--- config.mk ---
export PLATFORM = asap7
export DESIGN_NAME = fifo_read_logic
export DESIGN_NICKNAME = d
export VERILOG_FILES = /design/src/rtl/fifo_read_logic.sv
export SDC_FILE = /design/constraint.sdc
export NUM_CORES = 1
export LEC_CHECK = 0
export BUFFER_PORTS_ARGS = -buffer_cell BUFx4_ASAP7_75t_R
export CAP_MARGIN = 20
export CELL_PAD_IN_SITES_DETAIL_PLACEMENT = 1
export CELL_PAD_IN_SITES_GLOBAL_PLACEMENT = 1
export CORE_ASPECT_RATIO = 0.6
export CORE_MARGIN = 1
export CORE_UTILIZATION = 43
export CORNER = WC
export DETAILED_ROUTE_END_ITERATION = 8
export PLACE_DENSITY = 0.81
export SYNTH_ARGS = -nofsm -noshare
export SYNTH_HDL_FRONTEND = slang
export SYNTH_SLANG_ARGS = --single-unit
export TNS_END_PERCENT = 10
--- constraint.sdc ---
# times in ps, capacitances in fF
create_clock -name clk -period 840 [get_ports clk]
set_clock_uncertainty 15 [all_clocks]
set_input_delay 168 -clock clk [delete_from_list [all_inputs] [get_ports clk]]
set_output_delay 168 -clock clk [all_outputs]
set_load 0.5 [all_outputs]
--- src/rtl/fifo_read_logic.sv ---
// ---------------------------------------------------------------------------
// fifo_read_logic
//
// Read-side pointer and flag logic for the small FIFO. It takes the Gray-coded
// write pointer that has already been brought into the read domain. From it
// the block produces the following:
//   - the binary read address and the read strobe for the storage array
//   - the empty flag and the occupancy count
//   - the Gray read pointer that goes back to the write side
//   - registered read data with a one-cycle valid pulse
//
// Pointers count modulo DEPTH, which need not be a power of two. One slot is
// always left unused, so the FIFO is empty exactly when the read pointer
// equals the write pointer.
//
// Handshake: a read is accepted in any cycle where rinc=1, the FIFO is not
// empty, the control FSM has left INIT, and rst=0. read_en is high in exactly
// those cycles. The storage returns mem_rdata one cycle after read_en. The
// data is registered at the end of that cycle and shown on rdata with rvalid
// high during the following cycle, so rinc-to-rvalid latency is 2 cycles. A
// request made while the FIFO is empty is dropped and gives a one-cycle
// runderflow pulse.
//
// Build option: define FIFO_RD_SYNC_EN when rq2_waddr carries the raw
// write-domain Gray pointer. Two reset-0 flops then synchronize it inside this
// block. Without the macro, rq2_waddr is used as-is. The port list is the
// same in both builds.
//
// Ports:
//   clk        in   clock, all state updates on the rising edge
//   rst        in   synchronous active-high reset
//   rinc       in   read request from the consumer
//   rq2_waddr  in   Gray-coded write pointer (read domain)
//   mem_rdata  in   storage read data, valid one cycle after read_en
//   read_en    out  storage read strobe (combinational, = accepted read)
//   raddr      out  binary read address (registered)
//   raddr_gray out  Gray read pointer to write side (registered)
//   rempty     out  FIFO empty (registered)
//   rcount     out  occupancy (registered)
//   rdata      out  read data (registered, holds when rvalid=0)
//   rvalid     out  one-cycle pulse per accepted read
//   runderflow out  one-cycle pulse on a read request while empty
// ---------------------------------------------------------------------------
module fifo_read_logic #(
    parameter int DEPTH  = 3,
    parameter int PTR_SZ = 2,
    parameter int WIDTH  = 8
) (
    input  logic              clk,
    input  logic              rst,
    input  logic              rinc,
    input  logic [PTR_SZ-1:0] rq2_waddr,
    input  logic [WIDTH-1:0]  mem_rdata,
    output logic              read_en,
    output logic [PTR_SZ-1:0] raddr,
    output logic [PTR_SZ-1:0] raddr_gray,
    output logic              rempty,
    output logic [PTR_SZ-1:0] rcount,
    output logic [WIDTH-1:0]  rdata,
    output logic              rvalid,
    output logic              runderflow
);

    typedef enum logic [1:0] {
        ST_INIT  = 2'd0,
        ST_EMPTY = 2'd1,
        ST_AVAIL = 2'd2
    } state_t;

    localparam logic [PTR_SZ-1:0] LAST_ADDR = PTR_SZ'(DEPTH - 1);
    localparam logic [PTR_SZ:0]   DEPTH_X   = (PTR_SZ + 1)'(DEPTH);

    state_t            state_q;
    logic [PTR_SZ-1:0] raddr_q;
    logic [PTR_SZ-1:0] raddr_gray_q;
    logic              rempty_q;
    logic [PTR_SZ-1:0] rcount_q;
    logic [WIDTH-1:0]  rdata_q;
    logic              rvalid_q;
    logic              runderflow_q;
    logic              rd_pend_q;    // accept seen last cycle; mem_rdata valid now

    logic [PTR_SZ-1:0] wgray;
    logic [PTR_SZ-1:0] wbin;
    logic              accept;
    logic [PTR_SZ-1:0] raddr_d;
    logic              rempty_d;
    logic [PTR_SZ:0]   count_sum;
    logic [PTR_SZ-1:0] rcount_d;

`ifdef FIFO_RD_SYNC_EN
    logic [PTR_SZ-1:0] wsync1_q;
    logic [PTR_SZ-1:0] wsync2_q;

    always_ff @(posedge clk) begin
        if (rst) begin
            wsync1_q <= '0;
            wsync2_q <= '0;
        end else begin
            wsync1_q <= rq2_waddr;
            wsync2_q <= wsync1_q;
        end
    end

    assign wgray = wsync2_q;
`else
    assign wgray = rq2_waddr;
`endif

    always_comb begin
        // Gray to binary: bit i is the XOR of bits i and above.
        wbin = '0;
        for (int i = 0; i < PTR_SZ; i++) begin
            wbin[i] = ^(wgray >> i);
        end

        accept = rinc & ~rempty_q & (state_q != ST_INIT) & ~rst;

        // Wrap at DEPTH-1, not at the natural power-of-two boundary.
        raddr_d = raddr_q;
        if (accept) begin
            raddr_d = (raddr_q == LAST_ADDR) ? '0 : raddr_q + 1'b1;
        end

        rempty_d = (raddr_d == wbin);

        // Both operands are below DEPTH, so the sum is below 2*DEPTH and
        // one conditional subtract does the modulo.
        count_sum = {1'b0, wbin} + DEPTH_X - {1'b0, raddr_d};
        if (count_sum >= DEPTH_X) begin
            count_sum = count_sum - DEPTH_X;
        end
        rcount_d = count_sum[PTR_SZ-1:0];
    end

    always_ff @(posedge clk) begin
        if (rst) begin
            state_q      <= ST_INIT;
            raddr_q      <= '0;
            raddr_gray_q <= '0;
            rempty_q     <= 1'b1;
            rcount_q     <= '0;
            rdata_q      <= '0;
            rvalid_q     <= 1'b0;
            runderflow_q <= 1'b0;
            rd_pend_q    <= 1'b0;
        end else begin
            // The FSM and rempty follow the same next-empty test. INIT holds
            // off reads for one cycle while the pointer compare settles.
            case (state_q)
                ST_INIT:  state_q <= rempty_d ? ST_EMPTY : ST_AVAIL;
                ST_EMPTY: state_q <= rempty_d ? ST_EMPTY : ST_AVAIL;
                ST_AVAIL: state_q <= rempty_d ? ST_EMPTY : ST_AVAIL;
                default:  state_q <= ST_INIT;
            endcase

            raddr_q      <= raddr_d;
            raddr_gray_q <= raddr_d ^ (raddr_d >> 1);
            rempty_q     <= rempty_d;
            rcount_q     <= rcount_d;
            runderflow_q <= rinc & rempty_q & (state_q != ST_INIT);

            // Two-stage capture: the accept marks the next cycle's mem_rdata
            // as wanted. The data is captured then and flagged for one cycle.
            rd_pend_q <= accept;
            rvalid_q  <= rd_pend_q;
            if (rd_pend_q) begin
                rdata_q <= mem_rdata;
            end
        end
    end

    assign read_en    = accept;
    assign raddr      = raddr_q;
    assign raddr_gray = raddr_gray_q;
    assign rempty     = rempty_q;
    assign rcount     = rcount_q;
    assign rdata      = rdata_q;
    assign rvalid     = rvalid_q;
    assign runderflow = runderflow_q;

endmodule

=== Yosys cells after proc, flatten, opt, wreduce, memory -nomap -nowiden ===
Index checks and enable logic that the tools add are counted.

* Register bits: 20
* Input bits: 13
* Output and inout bits: 18
* Word-level logic and storage cells: 37

* Add/sub/neg operators: 4
* $lt $le $gt $ge: 1
* Equal/unequal tests: 4
* Mux-type cells: 4
* Bitwise operators: 9
* Reductions and logical operators: 6

{| class="wikitable"
|+ Operator list
! cell !! count
|-
| two-way mux 2 bit || 4
|-
| AND 1 bit || 5
|-
| equality test 2 bit (second input constant) || 2
|-
| XOR reduction 2 bit || 2
|-
| adder 2 x 2 -> 3 bit (second input constant) || 1
|-
| >= comparator 3 x 2 -> 1 bit (second input constant) || 1
|-
| inverter 1 bit || 3
|-
| OR reduction 3 bit || 1
|-
| subtractor 3 x 2 -> 3 bit || 1
|-
| adder 2 x 1 -> 2 bit (second input constant) || 1
|-
| equality test 2 x 1 -> 1 bit (second input constant) || 1
|-
| equality test 2 bit || 1
|-
| logical NOT 2 bit || 1
|-
| nonzero test 2 bit || 1
|-
| OR reduction 2 bit || 1
|-
| subtractor 2 bit (second input constant) || 1
|-
| bitwise XOR 2 x 1 -> 2 bit || 1
|}

=== Logic depth before layout (Yosys ltp) ===
Gate-level depths: netlist (run 1).

* Depth in word-level cells: 8
* Depth in mapped cells: 8
* Mapped depth without buffers: 6

=== Least setup slack after synthesis (run 1) ===
Ideal clock, no wire load.

* Kind: input -> register
* From: in rq2_waddr[0]
* To: reg state_q[1]
* Library setup time: 7.9 ps
* Data arrival time: 485.0 ps
* Data required time: 817.1 ps
* Slack: 332.1 ps
* Cell stages on the path: 7
* Buffers on the path: 2
* Path through: BUFx3 AND2x2 OA31x2 OR5x1 AO32x1 OA211x2 BUFx6f

* Word-level cells in the longest chain between the ends: 3

{| class="wikitable"
|+ RTL lines
! item !! RTL line !! text
|-
| start, declared || 52 || <nowiki>input logic [PTR_SZ-1:0] rq2_waddr,</nowiki>
|-
| XOR reduction 2 bit || 114 || <nowiki>wbin[i] = ^(wgray >> i);</nowiki>
|-
| equality test 2 bit || 125 || <nowiki>rempty_d = (raddr_d == wbin);</nowiki>
|-
| two-way mux 2 bit || 151, 152, 153 ||
|-
| end signal, assigned || 151 || <nowiki>ST_INIT: state_q <= rempty_d ? ST_EMPTY : ST_AVAIL;</nowiki>
|-
| end signal, assigned || 152 || <nowiki>ST_EMPTY: state_q <= rempty_d ? ST_EMPTY : ST_AVAIL;</nowiki>
|-
| end signal, assigned || 153 || <nowiki>ST_AVAIL: state_q <= rempty_d ? ST_EMPTY : ST_AVAIL;</nowiki>
|-
| end, declared || 73 || <nowiki>state_t state_q;</nowiki>
|}

No other way between the ends.
A chain may end at the register's enable or synchronous reset.

=== Final worst setup path (run 1) ===
* From: reg state_q[0]
* To: out read_en

* Word-level cells in the longest chain between the ends: 3

{| class="wikitable"
|+ RTL lines
! item !! RTL line !! text
|-
| nonzero test 2 bit || 117 || <nowiki>accept = rinc & ~rempty_q & (state_q != ST_INIT) & ~rst;</nowiki>
|-
| AND 1 bit (2 in series) || 117 ||
|-
| end, declared || 54 || <nowiki>output logic read_en,</nowiki>
|}

No other way between the ends.

==> flow_summary.ini, run 1 <==
[detailed_routing]
drt_iter0_drc = 73
drc_errors = 0
wl_m3_microns = 124
post_drt_wl_per_cell_microns = 1.70
routed-via-count = 1122
first_pass_iters = 2
wl_microns = 302
avgViaCountPerCell = 6.30
wl_m4_microns = 21
wl_m2_microns = 136
ant_nets = 0

[sta]
tns_ps = 0
setup_viol = 0
tightest_slew_ps = 188
hold_viol = 0
fin_crit_ps = 600
finalMaxSlewViolations = 0
fmax_mhz = 1670
rsz0062_at_grt = false
period_share_pct = 71.5
maxSlewHeadroom_pct = 41.4

[status]
status = finished, final reports clean

[placement]
io_buffers = 30
gp_congestion = 0.487
hpwl_microns = 232

[floorplanning]
die_y_microns = 6.65
start_util_pct = 46.7
dieArea_sq_um = 64.8
chipWidth_microns = 9.75
core_area_sq_um = 33.1
rows = 16
pin_count = 31

[clock_network]
clk_pin_slew_ps = 48
postCtsSetupBuffers = 0
cts_resized = 0
clk_latency_ps = 68
clock_path_buffers = 2
cts.sinks = 19
cts_tree = built
cts_max_level = 1
cts_root_buffer = BUFx2
postCtsHoldBufs = 0
cts_buffers = 3

[synth]
syn_area_per_cell_sq_um = 0.119
synth.yosys.seq_area_share_pct = 35.8
ys.warnings.count = 1
synth_seq_cells = 19
syn_nets = 143
ys_types = 29
async_flop_share_pct = 0
syn_inst = 130
synth_flop_cell = DFFHQNx1
netlist_area_sq_um = 15.5

[global_route]
grt_first_pass_wirelength_microns = 498
groute.usage.overall_pct = 6.05
grt_use_m3_pct = 9.75
grtUsagem2_pct = 14.8
grt.m4_usage_pct = 2.63
grt_max_degree = 19
gr-total-overflow = 0
grt_pass1_vias = 1122
grt_busiest_layer = M2

[setup_path]
crit_path_max_fanout = 10
worstPathCellList = AND2x2 > OR4x1 > INVx2 > BUFx4
path_class = register to output pin
cpMaxStageDelayCell = DFFHQNx1
required_ps = 657
end_kind = output pin
arrival_ps = 417
startpoint_type = register
critPathMaxStageDelay_ps = 106

[power]
clkPwrFrac_pct = 29.6
irDropWorstVdd_uv = 750
internal_power_w = 0.0000338
p_switching_w = 0.0000103
seqPwrFrac_pct = 51.6
combPwrFrac_pct = 18.8
switching_share_pct = 23.2
power_density_nw_per_um2 = 2410
p_leak_nw = 270

[layout]
drive_gt1_share_pct = 54.1
nets = 160
areaGrowthSynthToFinish_pct = 18.9
n_antenna_cell = 0
utilization_pct = 55.6

[run]
maxCapViolations = 0

[worst_hold_path]
min_path_type = register to register
cell type report:
cell class | instances | area [sq um]
Timing Repair Buffer | 30 | 3.06
Inverter | 23 | 1.06
Clock buffer | 4 | 0.423
Multi-Input combinational cell | 70 | 7.39
Tap cell | 32 | 0.933
Sequential cell | 19 | 5.54
Fill cell | 248 | 14.7
Yosys cell counts, types with 2 or more instances:
cell type	count	share of area, %
INVx2	4	1.5
DFFHQNx1	19	36
AND3x1	6	3.4
BUFx6f	2	1.9
OR2x2	8	4.5
OA211x2	11	8.3
NAND2x1	3	1.7
AO21x1	3	1.7
NOR2x1	4	2.3
AND5x1	2	1.5
AOI211x1	2	2.3
OA21x2	4	2.6
OR3x1	2	1.1
OR5x1	2	1.5
BUFx2	14	6.6
INVx1	19	5.4
AO32x1	2	1.5
BUFx3	2	1.1
AND2x2	11	6.2
state kept, by name, summed over array words and instances (netlist names):
| register | cells |
|---|---|
| rd_pend_q | 1 |
| raddr | 2 |
| rvalid | 1 |
| rcount | 2 |
| raddr_gray | 1 |
| runderflow | 1 |
| rdata | 8 |
| state_q | 2 |
| rempty | 1 |
worst paths after layout:
kind                               from  slack, ps  depth (start not counted)               endpoint
setup / recovery  state_q[0]$_SDFF_PP0_        240                          4                read_en
hold / removal    state_q[1]$_SDFF_PP0_         93                          2  state_q[0]$_SDFF_PP0_
setup reg to reg    raddr[0]$_SDFF_PP0_        357                          5  state_q[1]$_SDFF_PP0_
hold reg to reg   state_q[1]$_SDFF_PP0_         93                          2  state_q[0]$_SDFF_PP0_
kinds of logic after synthesis:
kind of cell | count (synthesis) | synth area share [%]
compound gates | 26 | 20.5
xor+xnor | 2 | 2.07
fa+ha+maj | 1 | 0.847
buf+inv | 41 | 16.5
flops | 19 | 35.8
simple gates | 41 | 24.3
stage by stage:
| stage | hold slack, ps | setup slack, ps | power [W] | instances | instance area [sq um] |
|---|---|---|---|---|---|
| final | 93.1 | 240 | 0.0000444 | 178 | 18.4 |
| after global placement | 92.5 | 256 | 0.0000321 | 174 | 18.0 |
| after global routing | 98.1 | 220 | 0.0000459 | 178 | 18.4 |
| after floorplan | 84.2 | 332 | 0.0000298 | 130 | 15.5 |
| after CTS | 93.5 | 239 | 0.0000446 | 178 | 18.4 |
| after detailed placement | 94.1 | 247 | 0.0000322 | 174 | 18.0 |
layer usage:
layer  part of all wire, %  vias up
M7                       0        -
M6                       0        0
M5                     6.3        0
M4                     7.0       23
M3                      41       59
M2                      45      584
M1                       -      456
cells in the final DEF (no fill, tap or decap), drive strengths merged:
master	count
AOI211	2
OAI21	1
MAJ	1
XNOR2	1
OA33	1
OR3	2
AND3	6
AO221	1
XOR2	1
OA31	1
NAND2	3
INV	23
OR5	2
BUF	34
AND4	2
DFFHQN	19
AND5	2
AO32	2
OR2	8
OA21	4
AO21	3
OR4	1
OA211	11
NOR2	4
AND2	11
power by group through the flow:
stage	Combinational (W)	Clock (W)	Sequential (W)
6_report	0.00000836	0.0000131	0.0000229
5_1_grt	0.00000875	0.0000141	0.0000230
4_1_cts	0.00000839	0.0000133	0.0000229
3_5_place_dp	0.00000836	0	0.0000238
3_3_place_gp	0.00000828	0	0.0000238
2_1_floorplan	0.00000629	0	0.0000235
critical path: cells and delay by family, from the launching register on:
family | cells | cell delay (ps)
buf+inv | 2 | 90
flops | 1 | 106
simple gates | 2 | 152
Note: power is estimated with default switching activity, not from simulation.
==> run 2: changes to the inputs <==
--- a/config.mk
+++ b/config.mk
@@ -5,16 +5,17 @@
 export SDC_FILE = /design/constraint.sdc
 export NUM_CORES = 1
 export LEC_CHECK = 0
+export ABC_AREA = 1
 export BUFFER_PORTS_ARGS = -buffer_cell BUFx4_ASAP7_75t_R
 export CAP_MARGIN = 20
 export CELL_PAD_IN_SITES_DETAIL_PLACEMENT = 1
 export CELL_PAD_IN_SITES_GLOBAL_PLACEMENT = 1
 export CORE_ASPECT_RATIO = 0.6
 export CORE_MARGIN = 1
-export CORE_UTILIZATION = 43
+export CORE_UTILIZATION = 41
 export CORNER = WC
 export DETAILED_ROUTE_END_ITERATION = 8
-export PLACE_DENSITY = 0.81
+export PLACE_DENSITY = 0.76
 export SYNTH_ARGS = -nofsm -noshare
 export SYNTH_HDL_FRONTEND = slang
 export SYNTH_SLANG_ARGS = --single-unit
==> constraint.sdc (replaced) <==
# times in ps, capacitances in fF
create_clock -name clk -period 570 [get_ports clk]
set_clock_uncertainty 15 [all_clocks]
set_input_delay 114 -clock clk [delete_from_list [all_inputs] [get_ports clk]]
set_output_delay 114 -clock clk [all_outputs]
set_load 0.5 [all_outputs]
==> flow_summary.ini, run 2 <==
[layout]
nets = 155
num-fill-cells = 251
largest_reg_flops = 8
drive_gt1_share_pct = 41.8
n_antenna_cell = 0
final_cell_count_no_fill = 175
final_common_cell = BUFx4
utilization_pct = 51.0
final_cell_mix = 30 x BUFx4, 21 x INVx1, 19 x DFFHQNx1
areaGrowthSynthToFinish_pct = 19.0

[floorplanning]
start_util_pct = 42.9
rows = 17
core_area_sq_um = 36.2
pin_count = 31
chipWidth_microns = 9.94
die_y_microns = 6.77
dieArea_sq_um = 67.3

[global_route]
groute.usage.overall_pct = 5.19
grt_pass1_vias = 1002
grt_first_pass_wirelength_microns = 438
gr-total-overflow = 0
grt_max_degree = 21

[clock_network]
clock_path_buffers = 2
clk_latency_ps = 68
cts_max_level = 1
cts.sinks = 19
cts_root_buffer = BUFx2
cts_buffers = 3
postCtsHoldBufs = 0
clk_pin_slew_ps = 51
cts_tree = built
cts_resized = 0
postCtsSetupBuffers = 0

[sta]
setup_viol = 0
fin_crit_ps = 453
hold_viol = 0
hold_ws_ps = 57.8
tightest_slew_ps = 216
maxSlewHeadroom_pct = 32.4
period_share_pct = 79.5
rsz0062_at_grt = false
fmax_mhz = 2210
finalMaxSlewViolations = 0
tns_ps = 0

[setup_path]
worstPathCellList = NAND2x2 > NAND3x2 > INVx1 > BUFx4
crit_family = flip-flops
required_ps = 441
path_class = register to output pin
reg2reg_slack_ps = 180
crit_buf_inv = 2
arrival_ps = 324
crit_path_max_fanout = 4
critPathMaxStageDelay_ps = 112
r2r_cells = 9
cpMaxStageDelayCell = DFFHQNx1
crit_end = read_en
reg2reg_from = raddr[1]$_SDFF_PP0_
startpoint_type = register
critical_path_depth = 4
end_kind = output pin
cp-startpoint = state_q[1]$_SDFF_PP0_
rr_endpoint = rempty$_SDFF_PP1_

[synth]
synth_top_area_share_pct = 35.7
synth_area_leaders = DFFHQNx1 36%, NAND2x1 7.3%, OA211x2 6.0%, INVx1 5.9%, BUFx2 5.6%
synth_top_area_cell = DFFHQNx1
synth_flop_cell = DFFHQNx1
ys.warnings.count = 1
syn_inst = 121
syn_nets = 134
async_flop_share_pct = 0
netlist_area_sq_um = 15.5
synth.most_common_cell = INVx1
ys_types = 22
synth.yosys.seq_area_share_pct = 35.7
syn_area_per_cell_sq_um = 0.128
ys_top_cells_by_count = 21 x INVx1, 19 x DFFHQNx1, 13 x NAND2x1
synth_seq_cells = 19

[power]
p_total_w = 0.0000640
p_leak_nw = 256
irDropWorstVdd_uv = 905
power_density_nw_per_um2 = 3470

[detailed_routing]
routed-via-count = 952
first_pass_iters = 3
wl_microns = 247
avgViaCountPerCell = 5.44
ant_nets = 0
drt_iter0_drc = 3
drc_errors = 0
post_drt_wl_per_cell_microns = 1.41

[placement]
io_buffers = 30
hpwl_microns = 213
dp.cells = 171
gp_congestion = 0.491

[status]
status = finished, final reports clean

[run]
maxCapViolations = 0

[worst_hold_path]
min_path_type = primary input to register
## run 2: worst register-to-register path, stage by stage (launching register included)
cell	delay [ps]
DFFHQNx1	108
INVx3	36
NOR2x2	23
INVx1	21
NOR2x1	24
OAI21x1	52
NAND2x2	31
INVx3	21
NAND2x2	21
NAND2x2	17
## run 2: worst min-delay path by stage
stage | endpoint | startpoint | slack, ps | cells past startpoint
2_1_floorplan | runderflow$_SDFF_PP0_ | rempty$_SDFF_PP1_ | 90 | 2
3_3_place_gp | runderflow$_SDFF_PP0_ | rempty$_SDFF_PP1_ | 96 | 2
3_5_place_dp | runderflow$_SDFF_PP0_ | rempty$_SDFF_PP1_ | 98 | 2
4_1_cts | rcount[1]$_SDFF_PP0_ | rst | 58 | 2
5_1_grt | rcount[1]$_SDFF_PP0_ | rst | 54 | 2
6_report | rcount[1]$_SDFF_PP0_ | rst | 58 | 2
## run 2: logic make-up after synthesis
kind of cell | after synthesis | share of synthesized area [%]
buf+inv | 38 | 16.8
simple gates | 40 | 29.2
flops | 19 | 35.7
xor+xnor | 1 | 1.03
compound gates | 23 | 17.2
## run 2: area by class of cell
class | count | area, sq um | area share, %
Timing Repair Buffer | 30 | 3.06 | 16.6
Clock buffer | 4 | 0.292 | 1.58
Inverter | 24 | 1.21 | 6.56
Tap cell | 34 | 0.991 | 5.37
Multi-Input combinational cell | 64 | 7.36 | 39.9
Sequential cell | 19 | 5.54 | 30.0
## run 2: per-stage QoR
stage	setup WS (ps)	cell area, sq um
2_1_floorplan	193	15.5
5_1_grt	102	18.5
4_1_cts	113	18.5
6_report	117	18.5
3_3_place_gp	138	18.2
3_5_place_dp	130	18.2
## run 2: metal layers
layer  up-vias  share of wire (%)  routed length, microns  global-route usage [%]
M2         483                 47                     115                    11.6
M6           0                  0                       0                       0
M3          44                 38                      94                    8.81
M5           0                6.5                      16                    2.34
M4          21                8.5                      21                    2.78
M7           -                  0                       0                       0
M1         404                  -                       -                       -
## run 2: where the power goes
group | leakage, nW | total [W] | switching, W | internal, W
Combinational | 202 | 0.0000145 | 0.00000707 | 0.00000726
Sequential | 50.4 | 0.0000346 | 0.00000150 | 0.0000330
Clock | 3.77 | 0.0000149 | 0.00000934 | 0.00000557
Total | 256 | 0.0000640 | 0.0000179 | 0.0000459
==> run 3: changes to the inputs <==
--- a/config.mk
+++ b/config.mk
@@ -5,14 +5,14 @@
 export SDC_FILE = /design/constraint.sdc
 export NUM_CORES = 1
 export LEC_CHECK = 0
-export ABC_AREA = 1
+export ABC_AREA = 0
 export BUFFER_PORTS_ARGS = -buffer_cell BUFx4_ASAP7_75t_R
 export CAP_MARGIN = 20
 export CELL_PAD_IN_SITES_DETAIL_PLACEMENT = 1
 export CELL_PAD_IN_SITES_GLOBAL_PLACEMENT = 1
 export CORE_ASPECT_RATIO = 0.6
 export CORE_MARGIN = 1
-export CORE_UTILIZATION = 41
+export CORE_UTILIZATION = 40
 export CORNER = WC
 export DETAILED_ROUTE_END_ITERATION = 8
 export PLACE_DENSITY = 0.76
==> constraint.sdc (replaced) <==
# times in ps, capacitances in fF
create_clock -name clk -period 436 [get_ports clk]
set_clock_uncertainty 15 [all_clocks]
set_input_delay 87.2 -clock clk [delete_from_list [all_inputs] [get_ports clk]]
set_output_delay 87.2 -clock clk [all_outputs]
set_load 0.5 [all_outputs]
==> flow_summary.ini, run 3 (synthesis results as in run 1) <==
[power]
p_total_w = 0.0000884
power_density_nw_per_um2 = 4410
p_leak_nw = 297
irDropWorstVdd_uv = 1250

[detailed_routing]
drt_iter0_drc = 24
wl_microns = 338
avgViaCountPerCell = 6.25
wl_m3_microns = 155
routed-via-count = 1237
ant_nets = 0
wl_m2_microns = 139
drc_errors = 0
first_pass_iters = 2
wl_m4_microns = 23
post_drt_wl_per_cell_microns = 1.71

[clock_network]
clk_latency_ps = 70
cts_tree = built
cts_root_buffer = BUFx2
clock_path_buffers = 2
cts_buffers = 3
cts.sinks = 19
clk_pin_slew_ps = 55
postCtsHoldBufs = 0
cts_max_level = 1

[sta]
tightest_slew_ps = 114
finalMaxSlewViolations = 0
fmax_mhz = 2350
setup_viol = 0
maxSlewHeadroom_pct = 64.5
hold_viol = 0
fin_crit_ps = 426
tns_ps = 0
period_share_pct = 97.8

[layout]
drive_gt1_share_pct = 61.0
num-fill-cells = 280
nets = 178
final_cell_mix = 30 x BUFx4, 21 x BUFx2, 19 x INVx1
largest_reg_flops = 8
n_antenna_cell = 0
final_common_cell = BUFx4
areaGrowthSynthToFinish_pct = 29.5

[setup_path]
crit_family = compound AO/OA/AOI/OAI gates
arrival_ps = 478
critPathMaxStageDelay_ps = 132
required_ps = 488
path_class = register to register
crit_path_max_fanout = 8
end_kind = register
crit_buf_inv = 0
cpMaxStageDelayCell = DFFHQNx2
worstPathCellList = AND2x2 > OA31x2 > OR5x1 > AO32x1 > OA211x2
startpoint_type = register

[floorplanning]
start_util_pct = 42.2
rows = 17
dieArea_sq_um = 68.4
core_area_sq_um = 36.7
die_y_microns = 6.82
pin_count = 31
chipWidth_microns = 10.0

[global_route]
groute.usage.overall_pct = 6.54
gr-total-overflow = 0
grt_pass1_vias = 1293
grt_first_pass_wirelength_microns = 562
grt_max_degree = 13

[placement]
io_buffers = 30
gp_congestion = 0.527
hpwl_microns = 262

[run]
maxCapViolations = 0

[worst_hold_path]
min_path_type = primary input to register

[status]
status = finished, final reports clean
## run 3: cell count changes in the layout (fill, tap and decap cells not counted), moves of 6 or more
cell / previous run / this run
BUFx2: 4 / 21
AND2x2: 2 / 11
OR2x2: 0 / 8
AOI21x1: 7 / 0
NAND2x1: 13 / 2
OAI21x1: 7 / 1
## run 3: metrics by stage
step                hold WS, ps  util [%]  instances  cell area (sq um)  worst slack (ps)
floorplan                  65.0         -        130               15.5              1.49
global route               19.1      54.7        198               20.0            -0.715
CTS                        20.6      53.8        197               19.7              4.80
detailed placement         99.0      51.6        188               18.9              11.3
finish                     23.3      54.7        198               20.0              9.75
global placement           98.6      51.6        188               18.9              17.6
## run 3: path summary, 6_finish.rpt
kind	startpoint	to	slack, ps	cells after the start
worst max-delay path	raddr[0]$_SDFF_PP0_	state_q[1]$_SDFF_PP0_	10	5
worst min-delay path	rst	rcount[0]$_SDFF_PP0_	23	2
worst max register to register	raddr[0]$_SDFF_PP0_	state_q[1]$_SDFF_PP0_	10	5
worst min register to register	rempty$_SDFF_PP1_	runderflow$_SDFF_PP0_	92	2
## run 3: area by class of cell
class,count,area (sq um),share of cell area (%)
clock buffer,4,0.423,2.11
multi-input combinational,70,7.63,38.0
tap,34,0.991,4.95
sequential,19,5.55,27.7
inverter,23,1.08,5.38
timing repair buffer,48,4.37,21.8
## run 3: what timing repair did
action	4_1_cts	5_1_grt
setup buffers	5	1
pin swaps	1	4
resized for setup	0	3
setup endpoints to repair	1	2
## run 3: layer usage
metal	vias to the layer above	global-route usage, %	share of wire (%)
M4	27	1.98	6.8
M3	68	13.0	46
M2	650	14.3	41
M6	0	0	0
M5	0	2.71	5.6
M1	492	-	-
M7	-	0	0
## run 3: where the power goes
part | internal (W) | switching, W | leakage, nW
clock | 0.0000131 | 0.0000128 | 7.07
combinational | 0.0000110 | 0.00000760 | 239
sequential | 0.0000426 | 0.000000968 | 51.0
total | 0.0000667 | 0.0000214 | 297
